<file path="config.mk">
export PLATFORM = ihp-sg13g2
export DESIGN_NAME = multi_clock_divider_flat
export DESIGN_NICKNAME = d
export VERILOG_FILES = /design/src/rtl/clkdiv_pkg.sv /design/src/rtl/multi_clock_divider_if.sv /design/src/rtl/divider_channel.sv /design/src/rtl/multi_clock_divider.sv /design/src/flat_wrapper.sv
export SDC_FILE = /design/constraint.sdc
export NUM_CORES = 1
export LEC_CHECK = 0
export ABC_CLOCK_PERIOD_IN_PS = 13600
export CORE_UTILIZATION = 60
export DETAILED_ROUTE_END_ITERATION = 6
export DONT_BUFFER_PORTS = 1
export MAX_ROUTING_LAYER = Metal4
export PLACE_DENSITY_LB_ADDON = 0.25
export SYNTH_ARGS = -nofsm -noshare
export SYNTH_HDL_FRONTEND = slang
export SYNTH_SLANG_ARGS = --single-unit
</file>
<file path="constraint.sdc">
create_clock -name clk -period 13.6 [get_ports clk]
set_input_delay 0.68 -clock clk [delete_from_list [all_inputs] [get_ports clk]]
set_output_delay 0.68 -clock clk [all_outputs]
set_load 0.01 [all_outputs]
</file>
<file path="src/rtl/clkdiv_pkg.sv">
// Shared constants and helpers for the multi-channel clock divider.
package clkdiv_pkg;

  localparam int unsigned CNT_W_DEF        = 26;
  localparam int unsigned DEFAULT_HALF_DEF = 33554432;

  // Channel-select width; a single channel still needs one select bit.
  function automatic int unsigned ch_w(input int unsigned n);
    return (n > 1) ? $clog2(n) : 1;
  endfunction

endpackage

</file>
<file path="src/rtl/multi_clock_divider_if.sv">
// Configuration handshake bundle: request from master, ready/error back from slave.
interface multi_clock_divider_if
  import clkdiv_pkg::*;
#(
  parameter int unsigned NUM_CH = 4,
  parameter int unsigned CNT_W  = CNT_W_DEF
);

  localparam int unsigned CH_W = ch_w(NUM_CH);

  logic             cfg_valid;
  logic             cfg_ready;
  logic [CH_W-1:0]  cfg_ch;
  logic [CNT_W-1:0] cfg_half;
  logic             cfg_err;

  modport master (output cfg_valid, output cfg_ch, output cfg_half,
                  input  cfg_ready, input  cfg_err);
  modport slave  (input  cfg_valid, input  cfg_ch, input  cfg_half,
                  output cfg_ready, output cfg_err);

endinterface

</file>
<file path="src/rtl/divider_channel.sv">
// One divider channel: half-period counter, 50% clock, rising-edge tick,
// and a pending half-period that is applied only at a full-period boundary.
module divider_channel #(
  parameter int unsigned CNT_W        = 26,
  parameter int unsigned DEFAULT_HALF = 33554432
) (
  input  logic             clk,
  input  logic             reset,
  input  logic             en,
  input  logic             load,
  input  logic [CNT_W-1:0] load_half,
  output logic             pending,
  output logic             clk_out,
  output logic             tick
);

  logic             run_q, run_d;
  logic [CNT_W-1:0] cnt_q, cnt_d;
  logic             clk_q, clk_d;
  logic             tick_q, tick_d;
  logic [CNT_W-1:0] active_q, active_d;
  logic             pend_q, pend_d;
  logic [CNT_W-1:0] pend_val_q, pend_val_d;
  logic             term_c;

  // Next-state: idle/disabled, first enabled cycle, counting, then config load.
  always_comb begin
    run_d      = run_q;
    cnt_d      = cnt_q;
    clk_d      = clk_q;
    tick_d     = 1'b0;
    active_d   = active_q;
    pend_d     = pend_q;
    pend_val_d = pend_val_q;
    term_c     = (cnt_q == (active_q - CNT_W'(1)));

    if (!en) begin
      run_d = 1'b0;
      cnt_d = '0;
      clk_d = 1'b0;
      if (pend_q) begin
        active_d = pend_val_q;
        pend_d   = 1'b0;
      end
    end else if (!run_q) begin
      // First enabled edge from idle only arms the channel, so the first
      // rising edge lands exactly H edges after enable is sampled.
      run_d = 1'b1;
      cnt_d = '0;
    end else if (term_c) begin
      cnt_d  = '0;
      clk_d  = ~clk_q;
      tick_d = ~clk_q;
      if (clk_q && pend_q) begin
        active_d = pend_val_q;
        pend_d   = 1'b0;
      end
    end else begin
      cnt_d = cnt_q + CNT_W'(1);
    end

    // A load on a running channel waits for the next period end.
    if (load) begin
      if (en) begin
        pend_d     = 1'b1;
        pend_val_d = load_half;
      end else begin
        active_d = load_half;
      end
    end
  end

  // Channel state registers.
  always_ff @(posedge clk or posedge reset) begin
    if (reset) begin
      run_q      <= 1'b0;
      cnt_q      <= '0;
      clk_q      <= 1'b0;
      tick_q     <= 1'b0;
      active_q   <= CNT_W'(DEFAULT_HALF);
      pend_q     <= 1'b0;
      pend_val_q <= '0;
    end else begin
      run_q      <= run_d;
      cnt_q      <= cnt_d;
      clk_q      <= clk_d;
      tick_q     <= tick_d;
      active_q   <= active_d;
      pend_q     <= pend_d;
      pend_val_q <= pend_val_d;
    end
  end

  assign pending = pend_q;
  assign clk_out = clk_q;
  assign tick    = tick_q;

endmodule

</file>
<file path="src/rtl/multi_clock_divider.sv">
// Multi-channel programmable clock divider: config decode, ready mux, error pulse.
module multi_clock_divider
  import clkdiv_pkg::*;
#(
  parameter int unsigned NUM_CH       = 4,
  parameter int unsigned CNT_W        = CNT_W_DEF,
  parameter int unsigned DEFAULT_HALF = DEFAULT_HALF_DEF
) (
  input  logic                 clk,
  input  logic                 reset,
  input  logic [NUM_CH-1:0]    ch_en,
  multi_clock_divider_if.slave cfg,
  output logic [NUM_CH-1:0]    clk_out,
  output logic [NUM_CH-1:0]    tick
);

  localparam int unsigned CH_W = ch_w(NUM_CH);

  logic [NUM_CH-1:0] pend;
  logic [NUM_CH-1:0] load_c;
  logic              ch_ok_c;
  logic              xfer_c;
  logic              legal_c;
  logic              err_q, err_d;

  // Handshake decode: accept, legality check, per-channel load strobe.
  always_comb begin
    ch_ok_c = (32'(cfg.cfg_ch) < NUM_CH);
    xfer_c  = cfg.cfg_valid && cfg.cfg_ready;
    legal_c = xfer_c && ch_ok_c && (cfg.cfg_half != '0);
    err_d   = xfer_c && !legal_c;
    for (int i = 0; i < NUM_CH; i++) begin
      load_c[i] = legal_c && (cfg.cfg_ch == CH_W'(i));
    end
  end

  // Ready drops only while the addressed channel holds a pending value.
  assign cfg.cfg_ready = ch_ok_c ? ~pend[cfg.cfg_ch] : 1'b1;
  assign cfg.cfg_err   = err_q;

  // One-cycle error pulse after an illegal accepted request.
  always_ff @(posedge clk or posedge reset) begin
    if (reset) err_q <= 1'b0;
    else       err_q <= err_d;
  end

  for (genvar g = 0; g < NUM_CH; g++) begin : g_ch
    divider_channel #(
      .CNT_W        (CNT_W),
      .DEFAULT_HALF (DEFAULT_HALF)
    ) u_ch (
      .clk       (clk),
      .reset     (reset),
      .en        (ch_en[g]),
      .load      (load_c[g]),
      .load_half (cfg.cfg_half),
      .pending   (pend[g]),
      .clk_out   (clk_out[g]),
      .tick      (tick[g])
    );
  end

endmodule
</file>
<file path="src/flat_wrapper.sv">
// flat-port wrapper written by rule: the top's interface ports become plain ports
module multi_clock_divider_flat import clkdiv_pkg::*;
#(
  parameter int unsigned NUM_CH       = 4,
  parameter int unsigned CNT_W        = CNT_W_DEF,
  parameter int unsigned DEFAULT_HALF = DEFAULT_HALF_DEF
)
  (clk, reset, ch_en, clk_out, tick, cfg_cfg_valid, cfg_cfg_ch, cfg_cfg_half, cfg_cfg_ready, cfg_cfg_err);
  multi_clock_divider_if #(.NUM_CH(NUM_CH), .CNT_W(CNT_W)) cfg_i ();
  input  logic clk;
  input  logic reset;
  input  logic [NUM_CH-1:0] ch_en;
  output logic [NUM_CH-1:0] clk_out;
  output logic [NUM_CH-1:0] tick;
  input wire logic [$bits(cfg_i.cfg_valid)-1:0] cfg_cfg_valid;
  input wire logic [$bits(cfg_i.cfg_ch)-1:0] cfg_cfg_ch;
  input wire logic [$bits(cfg_i.cfg_half)-1:0] cfg_cfg_half;
  output wire logic [$bits(cfg_i.cfg_ready)-1:0] cfg_cfg_ready;
  output wire logic [$bits(cfg_i.cfg_err)-1:0] cfg_cfg_err;
  assign cfg_i.cfg_valid = cfg_cfg_valid;
  assign cfg_i.cfg_ch = cfg_cfg_ch;
  assign cfg_i.cfg_half = cfg_cfg_half;
  assign cfg_cfg_ready = cfg_i.cfg_ready;
  assign cfg_cfg_err = cfg_i.cfg_err;
  multi_clock_divider #(.NUM_CH(NUM_CH), .CNT_W(CNT_W), .DEFAULT_HALF(DEFAULT_HALF)) u_core (.clk(clk), .reset(reset), .ch_en(ch_en), .cfg(cfg_i), .clk_out(clk_out), .tick(tick));
endmodule
</file>
==> results of run 1 <==
layer usage:
layer,vias to the layer above,share of wire [%],GRT usage (%)
Metal2,8804,49,27.6
Metal3,714,46,18.1
Metal5,-,0,-
Metal1,9404,-,-
Metal4,0,5.1,0.330
kinds of logic (layout without fill, tap and decap cells):
kind of cell,Yosys count,after routing,share of synthesized area [%]
AND/OR/NAND/NOR,1121,1121,25.8
buffers and inverters,492,362,10.8
AO/OA/AOI/OAI,409,409,9.42
flip-flops,329,329,38.7
multiplexers,201,201,8.79
XOR/XNOR,187,187,6.51
placed cells by master (no fill, tap or decap), drive strengths merged:
master / Yosys / layout
a21oi: 105 / 105
nor2b: 62 / 62
a22oi: 56 / 56
nand2b: 69 / 69
xnor2: 98 / 98
dfrbpq: 329 / 329
mux2: 200 / 200
nand4: 165 / 165
nor4: 100 / 100
nor3: 49 / 49
nand3b: 42 / 42
and3: 16 / 16
or2: 14 / 14
mux4: 1 / 1
or3: 12 / 12
and4: 25 / 25
a221oi: 14 / 14
nand2: 208 / 208
o21ai: 224 / 224
or4: 17 / 17
buf: 434 / 303
a21o: 10 / 10
xor2: 89 / 89
nand3: 105 / 105
nor2: 153 / 153
inv: 58 / 59
and2: 84 / 84
sequential cells by signal (all words and copies together), names as in the netlist:
signal                       count
u_core.cfg.cfg_err               1
u_core.g_ch.u_ch.run_q           4
u_core.g_ch.u_ch.active_q      104
u_core.g_ch.u_ch.clk_out         4
u_core.g_ch.u_ch.pending         4
u_core.g_ch.u_ch.tick            4
u_core.g_ch.u_ch.cnt_q         104
u_core.g_ch.u_ch.pend_val_q    104
report_power, final:
part / total, mW / internal, mW / switching [mW]
Clock: 0.864 / 0.569 / 0.294
Combinational: 0.349 / 0.182 / 0.167
Sequential: 1.59 / 1.47 / 0.114
Total: 2.80 / 2.22 / 0.575
worst min path at each step:
| stage | slack (ns) | end | depth (start not counted) | start |
|---|---|---|---|---|
| 6_report | 0.30 | u_core.g_ch[2].u_ch.pend_val_q[14] | 2 | u_core.g_ch[2].u_ch.pend_val_q[14] |
| 5_1_grt | 0.33 | u_core.g_ch[2].u_ch.pend_val_q[14] | 2 | u_core.g_ch[2].u_ch.pend_val_q[14] |
| 4_1_cts | 0.30 | u_core.g_ch[2].u_ch.pend_val_q[14] | 2 | u_core.g_ch[2].u_ch.pend_val_q[14] |
| 3_5_place_dp | 0.30 | u_core.g_ch[2].u_ch.pend_val_q[14] | 2 | u_core.g_ch[2].u_ch.pend_val_q[14] |
| 3_3_place_gp | 0.29 | u_core.g_ch[2].u_ch.pend_val_q[14] | 2 | u_core.g_ch[2].u_ch.pend_val_q[14] |
| 2_1_floorplan | 0.27 | u_core.g_ch[1].u_ch.tick | 1 | u_core.g_ch[1].u_ch.clk_out |
final cells by class:
class / count / area (µm²)
Multi-Input combinational cell: 1918 / 21100
Clock buffer: 58 / 2430
Clock inverter: 1 / 5.44
Timing Repair Buffer: 245 / 1780
Fill cell: 3502 / 26900
Inverter: 58 / 316
Sequential cell: 329 / 16100
worst min-delay path, cell delays in order (launching register included):
cell and delay, ns:
dfrbpq_1 0.19, nand2_1 0.04, o21ai_1 0.04
stage by stage:
stage / worst slack, ns / hold slack (ns) / instance area, µm² / util [%]
after global routing: 10.34 / 0.327 / 41700 / 60.8
after detailed placement: 10.67 / 0.298 / 39300 / 57.2
after floorplan: 7.17 / 0.269 / 41700 / -
final: 10.61 / 0.300 / 41700 / 60.8
after global placement: 10.80 / 0.290 / 39300 / 57.2
after CTS: 10.66 / 0.305 / 41700 / 60.8
==> results_dict.tcl, run 1 <==
set metrics [dict create \
    port_buffers 0 \
    ctsLongestPathBuffers 3 \
    period_needed_ns 2.99 \
    wl_metal4_um 3990 \
    grt_pass1_wl_um 123000 \
    gp_congestion 0.598 \
    synth_warnings 1 \
    final_nets 2638 \
    drv_fanout 0 \
    setup-tns-final_ns 0 \
    slew_headroom_pct 71.0 \
    synth_top_area_share_pct 38.7 \
    hold_viol 0 \
    grt_max_degree 83 \
    yosys_most_used_dff "dfrbpq_1" \
    r2r_cells 11 \
    endpoint_kind "flip-flop" \
    grt-ovfl-total 0 \
    syn_area_per_cell_um2 15.2 \
    required_ns 13.81 \
    wl_metal2_um 38200 \
    crit_cells 11 \
    cellLeakagePower_nw 1910 \
    instances_no_fill 2609 \
    finalPower_mw 2.80 \
    slowest_delay_ns 0.44 \
    synth_cell_type_count 35 \
    cp_top_family "simple AND/OR/NAND/NOR gates" \
    slew_violations 0 \
    cpMaxStageDelayCell "o21ai_1" \
    n_antenna_cell 0 \
    yosys-top-cells-area "dfrbpq_1, mux2_1, o21ai_1" \
    cts_hold_buf 0 \
    grt_pass1_vias 18400 \
    numCtsBuffers 51 \
    crit_path_end "u_core.g_ch[2].u_ch.cnt_q[25]" \
    insertion_delay_ns 0.34 \
    critical_path_arrival_ns 3.20 \
    crit_path_start "u_core.g_ch[2].u_ch.active_q[3]" \
    synth-seq-cells 329 \
    skew_ns 0.00910 \
    via_count 18900 \
    dr.pass1.iters 5 \
    min_path_type "flip-flop to flip-flop" \
    p_per_area_nw_per_um2 67.1 \
    synth_seq_area_share_pct 38.7 \
    die_x_um 299 \
    reg2reg_from "u_core.g_ch[2].u_ch.active_q[3]" \
    netlist_top_cells_count "dfrbpq_1, buf_1, o21ai_1" \
    ir_drop_v 0.00184 \
    ant_nets 0 \
    crit_chain "buf_1 > nor3_1 > nand4_1 > mux2_1 > nand4_1 > nand4_1 > or4_1 > o21ai_1 > buf_1 > buf_1 > nor2_1" \
    max_freq_mhz 335 \
    hpwl_um 57800 \
    crit_buf_inv 3 \
    cts.sinks 329 \
    reg2reg_to "u_core.g_ch[2].u_ch.cnt_q[25]" \
    synthCells 2739 \
    status "finished, final reports clean" \
    dp_cells 2550 \
    drive_gt1_share_pct 3.83 \
    drv_cap 0 \
    yosysMostFrequentCell "dfrbpq_1" \
    post_cts_resized 0 \
    setup.worst_path.start_class "flip-flop" \
    track_usage_pct 15.6 \
    detail_route.wl_per_cell_um 29.7 \
    postCtsSetupRepairBufs 0 \
    start_util_pct 60.8 \
    wl_metal3_um 35300 \
    cts_tree "built" \
    wl_um 77500 \
    htreeDepth 3 \
    antenna_found_initial 0 \
    fin_crit_sh_pct 22.0 \
    synth_nets 2774 \
    die_area_um2 89200 \
    drc 0 \
    taps 0 \
    boundaryPins 45 \
    area_delta_synth_final_pct 0.0304 \
    initialDrtViolationCount 1564 \
    yosys.area.top_type "dfrbpq_1" \
    rsz0062_at_grt "no" \
    r2r_slack_ns 10.61 \
    clock-root-buffer "buf_8" \
    rows 69 \
    setup_viol 0 \
    syn_area_um2 41700 \
    die_h_um 299 \
    worst-path-max-fanout 8 \
    worst_pin_slew_ns 0.727 \
    clk_pin_slew_ns 0.03 \
    core_area_um2 68600 \
    worstSetupPathType "flip-flop to flip-flop" \
    viasPerCell 7.25 \
]
Note: power is estimated with default switching activity, not from simulation.
==> run 2, diff against run 1 <==
--- a/config.mk
+++ b/config.mk
@@ -5,7 +5,7 @@
 export SDC_FILE = /design/constraint.sdc
 export NUM_CORES = 1
 export LEC_CHECK = 0
-export ABC_CLOCK_PERIOD_IN_PS = 13600
+export ABC_CLOCK_PERIOD_IN_PS = 2950
 export CORE_UTILIZATION = 60
 export DETAILED_ROUTE_END_ITERATION = 6
 export DONT_BUFFER_PORTS = 1
==> constraint.sdc (replaced) <==
create_clock -name clk -period 2.95 [get_ports clk]
set_input_delay 0.1475 -clock clk [delete_from_list [all_inputs] [get_ports clk]]
set_output_delay 0.1475 -clock clk [all_outputs]
set_load 0.01 [all_outputs]
==> results_dict.tcl, run 2 (synthesis gave the netlist of run 1 again) <==
set metrics [dict create \
    drv_fanout 0 \
    via_count 19600 \
    ant_nets 0 \
    ff_latch_area_um2 16100 \
    drv_cap 0 \
    ir_drop_v 0.00822 \
    clk_pin_slew_ns 0.03 \
    min_path_type "input pin to flip-flop" \
    cts.sinks 329 \
    max_freq_mhz 377 \
    violations "hold timing" \
    postCtsSetupRepairBufs 0 \
    status "finished, violations left" \
    cts_tree "built" \
    grt_pass1_vias 18700 \
    hpwl_um 59400 \
    wl_um 86000 \
    cts_hold_buf 34 \
    worst-path-max-fanout 7 \
    drive_gt1_share_pct 4.12 \
    p_per_area_nw_per_um2 306 \
    skew_ns 0.0129 \
    p_seq_share_pct 56.2 \
    insertion_delay_ns 0.34 \
    pwr-share-comb_pct 13.1 \
    switching_power_mw 2.75 \
    area_delta_synth_final_pct 2.28 \
    setup-tns-final_ns 0 \
    port_buffers 0 \
    required_ns 3.15 \
    viasPerCell 7.26 \
    track_usage_pct 17.0 \
    mostFrequentLayoutCells "dfrbpq_1, buf_1, o21ai_1" \
    hold_viol 2 \
    die_x_um 299 \
    core_area_um2 68600 \
    internal_power_mw 10.3 \
    antenna_found_initial 3 \
    period_needed_ns 2.65 \
    worst_pin_slew_ns 0.547 \
    post_cts_resized 0 \
    critical_path_arrival_ns 2.85 \
    p_clk_share_pct 30.7 \
    dr.pass1.iters 5 \
    slew_headroom_pct 78.2 \
    gp_congestion 0.601 \
    swShare_pct 21.1 \
    top_regs "u_core.g_ch.u_ch.active_q x104, u_core.g_ch.u_ch.cnt_q x104, u_core.g_ch.u_ch.pend_val_q x104" \
    slew_violations 0 \
    grt_max_degree 81 \
    die_area_um2 89200 \
    boundaryPins 45 \
    clock-root-buffer "buf_8" \
    worstSetupPathType "flip-flop to flip-flop" \
    fillers 3430 \
    multi_input_area_um2 21100 \
    start_util_pct 60.8 \
    setup.worst_path.start_class "flip-flop" \
    rsz0062_at_grt "no" \
    ctsLongestPathBuffers 3 \
    final_common_cell "dfrbpq_1" \
    drc 0 \
    final_nets 2697 \
    numCtsBuffers 51 \
    cellLeakagePower_nw 1880 \
    setup_viol 0 \
    grt-ovfl-total 0 \
    rows 69 \
    fin_crit_sh_pct 89.8 \
    fin_util_pct 62.2 \
    die_h_um 299 \
    grt_pass1_wl_um 132000 \
    endpoint_kind "flip-flop" \
    taps 0 \
    hold_ws_ns -0.00546 \
    htreeDepth 3 \
    detail_route.wl_per_cell_um 31.9 \
    initialDrtViolationCount 1609 \
]
-- run 2: power groups by stage --
stage               clock network (mW)  registers [mW]  logic (mW)
global route                      4.17            7.40        1.87
detailed placement                   0            7.36        1.59
finish                            4.00            7.33        1.71
CTS                               4.01            7.32        1.67
floorplan                            0            7.00        1.72
global placement                     0            7.33        1.53
-- run 2: final timing paths --
| path | start | endpoint | slack, ns | cells after the start |
|---|---|---|---|---|
| min | ch_en[0] | u_core.g_ch[0].u_ch.active_q[18] | -0.005 | 2 |
| min reg2reg | u_core.g_ch[2].u_ch.pend_val_q[14] | u_core.g_ch[2].u_ch.pend_val_q[14] | 0.30 | 2 |
| min in group asynchronous | reset | u_core.g_ch[1].u_ch.pend_val_q[4] | 0.12 | 2 |
| max in group asynchronous | reset | u_core.g_ch[1].u_ch.cnt_q[8] | 1.95 | 6 |
| max reg2reg | u_core.g_ch[2].u_ch.active_q[6] | u_core.g_ch[2].u_ch.active_q[15] | 0.30 | 13 |
| max | u_core.g_ch[2].u_ch.active_q[6] | u_core.g_ch[2].u_ch.active_q[15] | 0.30 | 13 |
-- run 2: cell type report --
cell class | count | area share, %
Sequential cell | 329 | 37.8
Clock buffer | 58 | 5.71
Antenna cell | 25 | 0.319
Timing Repair Buffer | 304 | 6.04
Inverter | 58 | 0.753
Multi-Input combinational cell | 1918 | 49.4
Clock inverter | 1 | 0.0128
-- run 2: worst max-delay path, cell delays in order (launching register included) --
cell      delay [ns]
dfrbpq_1        0.23
nor4_2          0.25
and4_1          0.30
buf_1           0.15
buf_1           0.16
a22oi_1         0.10
nand3b_1        0.12
a221oi_1        0.23
buf_1           0.19
or4_1           0.19
buf_1           0.20
buf_1           0.19
o21ai_1         0.09
a22oi_1         0.11
-- run 2: metal layers --
metal	wire length, µm	track usage (%)	up-vias
Metal1	-	-	9553
Metal5	0	-	-
Metal3	38000	19.5	881
Metal4	5830	1.03	0
Metal2	42200	29.9	9130
-- run 2: per-stage QoR --
step	cells	area [µm²]	worst slack, ns	power, mW	hold slack, ns
finish	2693	42600	0.300	13.0	-0.00546
global route	2687	42600	0.0934	13.4	0.0000103
CTS	2661	42400	0.365	13.0	0.000249
detailed placement	2568	39400	0.366	8.95	0.188
global placement	2568	39400	0.516	8.86	0.191
floorplan	2739	41700	1.07	8.72	0.180
==> run 3, diff against run 2 <==
--- a/config.mk
+++ b/config.mk
@@ -5,8 +5,7 @@
 export SDC_FILE = /design/constraint.sdc
 export NUM_CORES = 1
 export LEC_CHECK = 0
-export ABC_CLOCK_PERIOD_IN_PS = 2950
-export CORE_UTILIZATION = 60
+export CORE_UTILIZATION = 55
 export DETAILED_ROUTE_END_ITERATION = 6
 export DONT_BUFFER_PORTS = 1
 export MAX_ROUTING_LAYER = Metal4
==> results_dict.tcl, run 3 (synthesis gave the netlist of run 1 again) <==
set metrics [dict create \
    status "finished, violations left" \
    violations "hold timing" \
    fin_util_pct 57.0 \
    ant_nets 0 \
    rsz0062_at_grt "no" \
    die_x_um 310 \
    cellLeakagePower_nw 2250 \
    crit_cells 11 \
    required_ns 3.15 \
    switching_power_mw 2.76 \
    use_metal2_pct 28.5 \
    taps 0 \
    worstSetupPathType "flip-flop to flip-flop" \
    insertion_delay_ns 0.34 \
    hpwl_um 60500 \
    hold_viol 2 \
    numCtsBuffers 51 \
    core_area_um2 74900 \
    slew_headroom_pct 77.2 \
    gp_congestion 0.574 \
    htreeDepth 3 \
    max_freq_mhz 382 \
    cpMaxStageDelayCell "nand4_1" \
    drive_gt1_share_pct 4.08 \
    cts_hold_buf 38 \
    crit_buf_inv 3 \
    fin_crit_sh_pct 88.8 \
    min_path_type "input pin to flip-flop" \
    ir_drop_v 0.00414 \
    port_buffers 0 \
    period_needed_ns 2.62 \
    skew_ns 0.0102 \
    hold_ws_ns -0.0160 \
    worst-path-max-fanout 8 \
    drv_fanout 0 \
    final_nets 2698 \
    slowest_delay_ns 0.43 \
    ff_latch_area_um2 16100 \
    clock-root-buffer "buf_8" \
    p_seq_share_pct 56.2 \
    start_util_pct 55.7 \
    grt_use_metal3_pct 17.8 \
    drc 0 \
    top_usage_layer "Metal2" \
    grt-ovfl-total 0 \
    wl_um 87700 \
    endpoint_kind "flip-flop" \
    drv_cap 0 \
    grt_pass1_vias 18600 \
    hold_depth 2 \
    setup_viol 0 \
    setup-tns-final_ns 0 \
    clk_pin_slew_ns 0.03 \
    crit_chain "buf_1 > nor4_1 > nand4_1 > or3_1 > nand2_1 > nand4_1 > nor4_2 > buf_1 > buf_1 > nand3b_1 > nand4_1" \
    grt_pass1_wl_um 134000 \
    pwr-share-comb_pct 13.0 \
    initialDrtViolationCount 1474 \
    rows 72 \
    via_count 19400 \
    internal_power_mw 10.3 \
    worst_pin_slew_ns 0.571 \
    grtUsagemetal4_pct 1.20 \
    cts.sinks 329 \
    die_h_um 310 \
    dp_cells 2567 \
    final_common_cell "dfrbpq_1" \
    postCtsSetupRepairBufs 0 \
    critical_path_arrival_ns 2.82 \
    dr.pass1.iters 5 \
    swShare_pct 21.2 \
    detail_route.wl_per_cell_um 32.6 \
    boundaryPins 45 \
    r2r_slack_ns 0.33 \
    post_cts_resized 0 \
    antenna_found_initial 1 \
    ctsLongestPathBuffers 3 \
    fillers 3994 \
    cts_tree "built" \
    top_regs "u_core.g_ch.u_ch.active_q x104, u_core.g_ch.u_ch.cnt_q x104, u_core.g_ch.u_ch.pend_val_q x104" \
    grt_max_degree 82 \
    setup.worst_path.start_class "flip-flop" \
    p_clk_share_pct 30.7 \
    r2r_cells 11 \
    p_per_area_nw_per_um2 306 \
    die_area_um2 96300 \
    viasPerCell 7.21 \
    multi_input_area_um2 21100 \
    area_delta_synth_final_pct 2.25 \
    slew_violations 0 \
    instances_no_fill 2689 \
    cp_top_family "simple AND/OR/NAND/NOR gates" \
    track_usage_pct 16.0 \
    mostFrequentLayoutCells "dfrbpq_1, buf_1, o21ai_1" \
]
run 3: cell types whose count changed in the layout (fill, tap and decap cells not counted):
cell           change
antennanp          -5
buf_1              -1
buf_2              +2
buf_4              -3
dlygate4sd3_1      +3
run 3: final timing paths:
check | startpoint | to
max in group asynchronous | reset | u_core.g_ch[2].u_ch.clk_out
hold reg to reg | u_core.g_ch[1].u_ch.pend_val_q[14] | u_core.g_ch[1].u_ch.pend_val_q[14]
min in group asynchronous | reset | u_core.g_ch[2].u_ch.pend_val_q[9]
hold / removal | ch_en[0] | u_core.g_ch[0].u_ch.active_q[25]
setup reg to reg | u_core.g_ch[0].u_ch.active_q[6] | u_core.g_ch[0].u_ch.active_q[11]
setup / recovery | u_core.g_ch[0].u_ch.active_q[6] | u_core.g_ch[0].u_ch.active_q[11]
run 3: power groups by stage:
stage          clock network, mW  registers [mW]  logic (mW)
2_1_floorplan                  0            7.00        1.72
3_3_place_gp                   0            7.35        1.53
3_5_place_dp                   0            7.37        1.59
4_1_cts                     4.01            7.33        1.68
5_1_grt                     4.18            7.41        1.87
6_report                    4.01            7.34        1.70
run 3: worst register-to-register path: stages (launching register included):
cell	delay, ns
dfrbpq_1	0.21
buf_1	0.14
nor4_1	0.28
nand4_1	0.43
or3_1	0.24
nand2_1	0.05
nand4_1	0.14
nor4_2	0.38
buf_1	0.24
buf_1	0.16
nand3b_1	0.10
nand4_1	0.12
run 3: area by class of cell:
cell class / count / area share [%]
antenna: 20 / 0.255
clock buffer: 58 / 5.71
clock inverter: 1 / 0.0128
inverter: 58 / 0.753
multi-input combinational: 1918 / 49.4
sequential: 329 / 37.8
timing repair buffer: 305 / 6.08
run 3: metal layers:
layer	part of all wire [%]	wire, µm
Metal5	0	0
Metal4	7.0	6100
Metal3	43	38100
Metal2	50	43400
run 3: through the flow:
| step | area, µm² | worst slack, ns | power, mW |
|---|---|---|---|
| final | 42600 | 0.332 | 13.1 |
| after global routing | 42600 | 0.110 | 13.5 |
| after CTS | 42500 | 0.329 | 13.0 |
| after detailed placement | 39400 | 0.429 | 8.96 |
| after global placement | 39400 | 0.524 | 8.88 |
| after floorplan | 41700 | 1.07 | 8.72 |
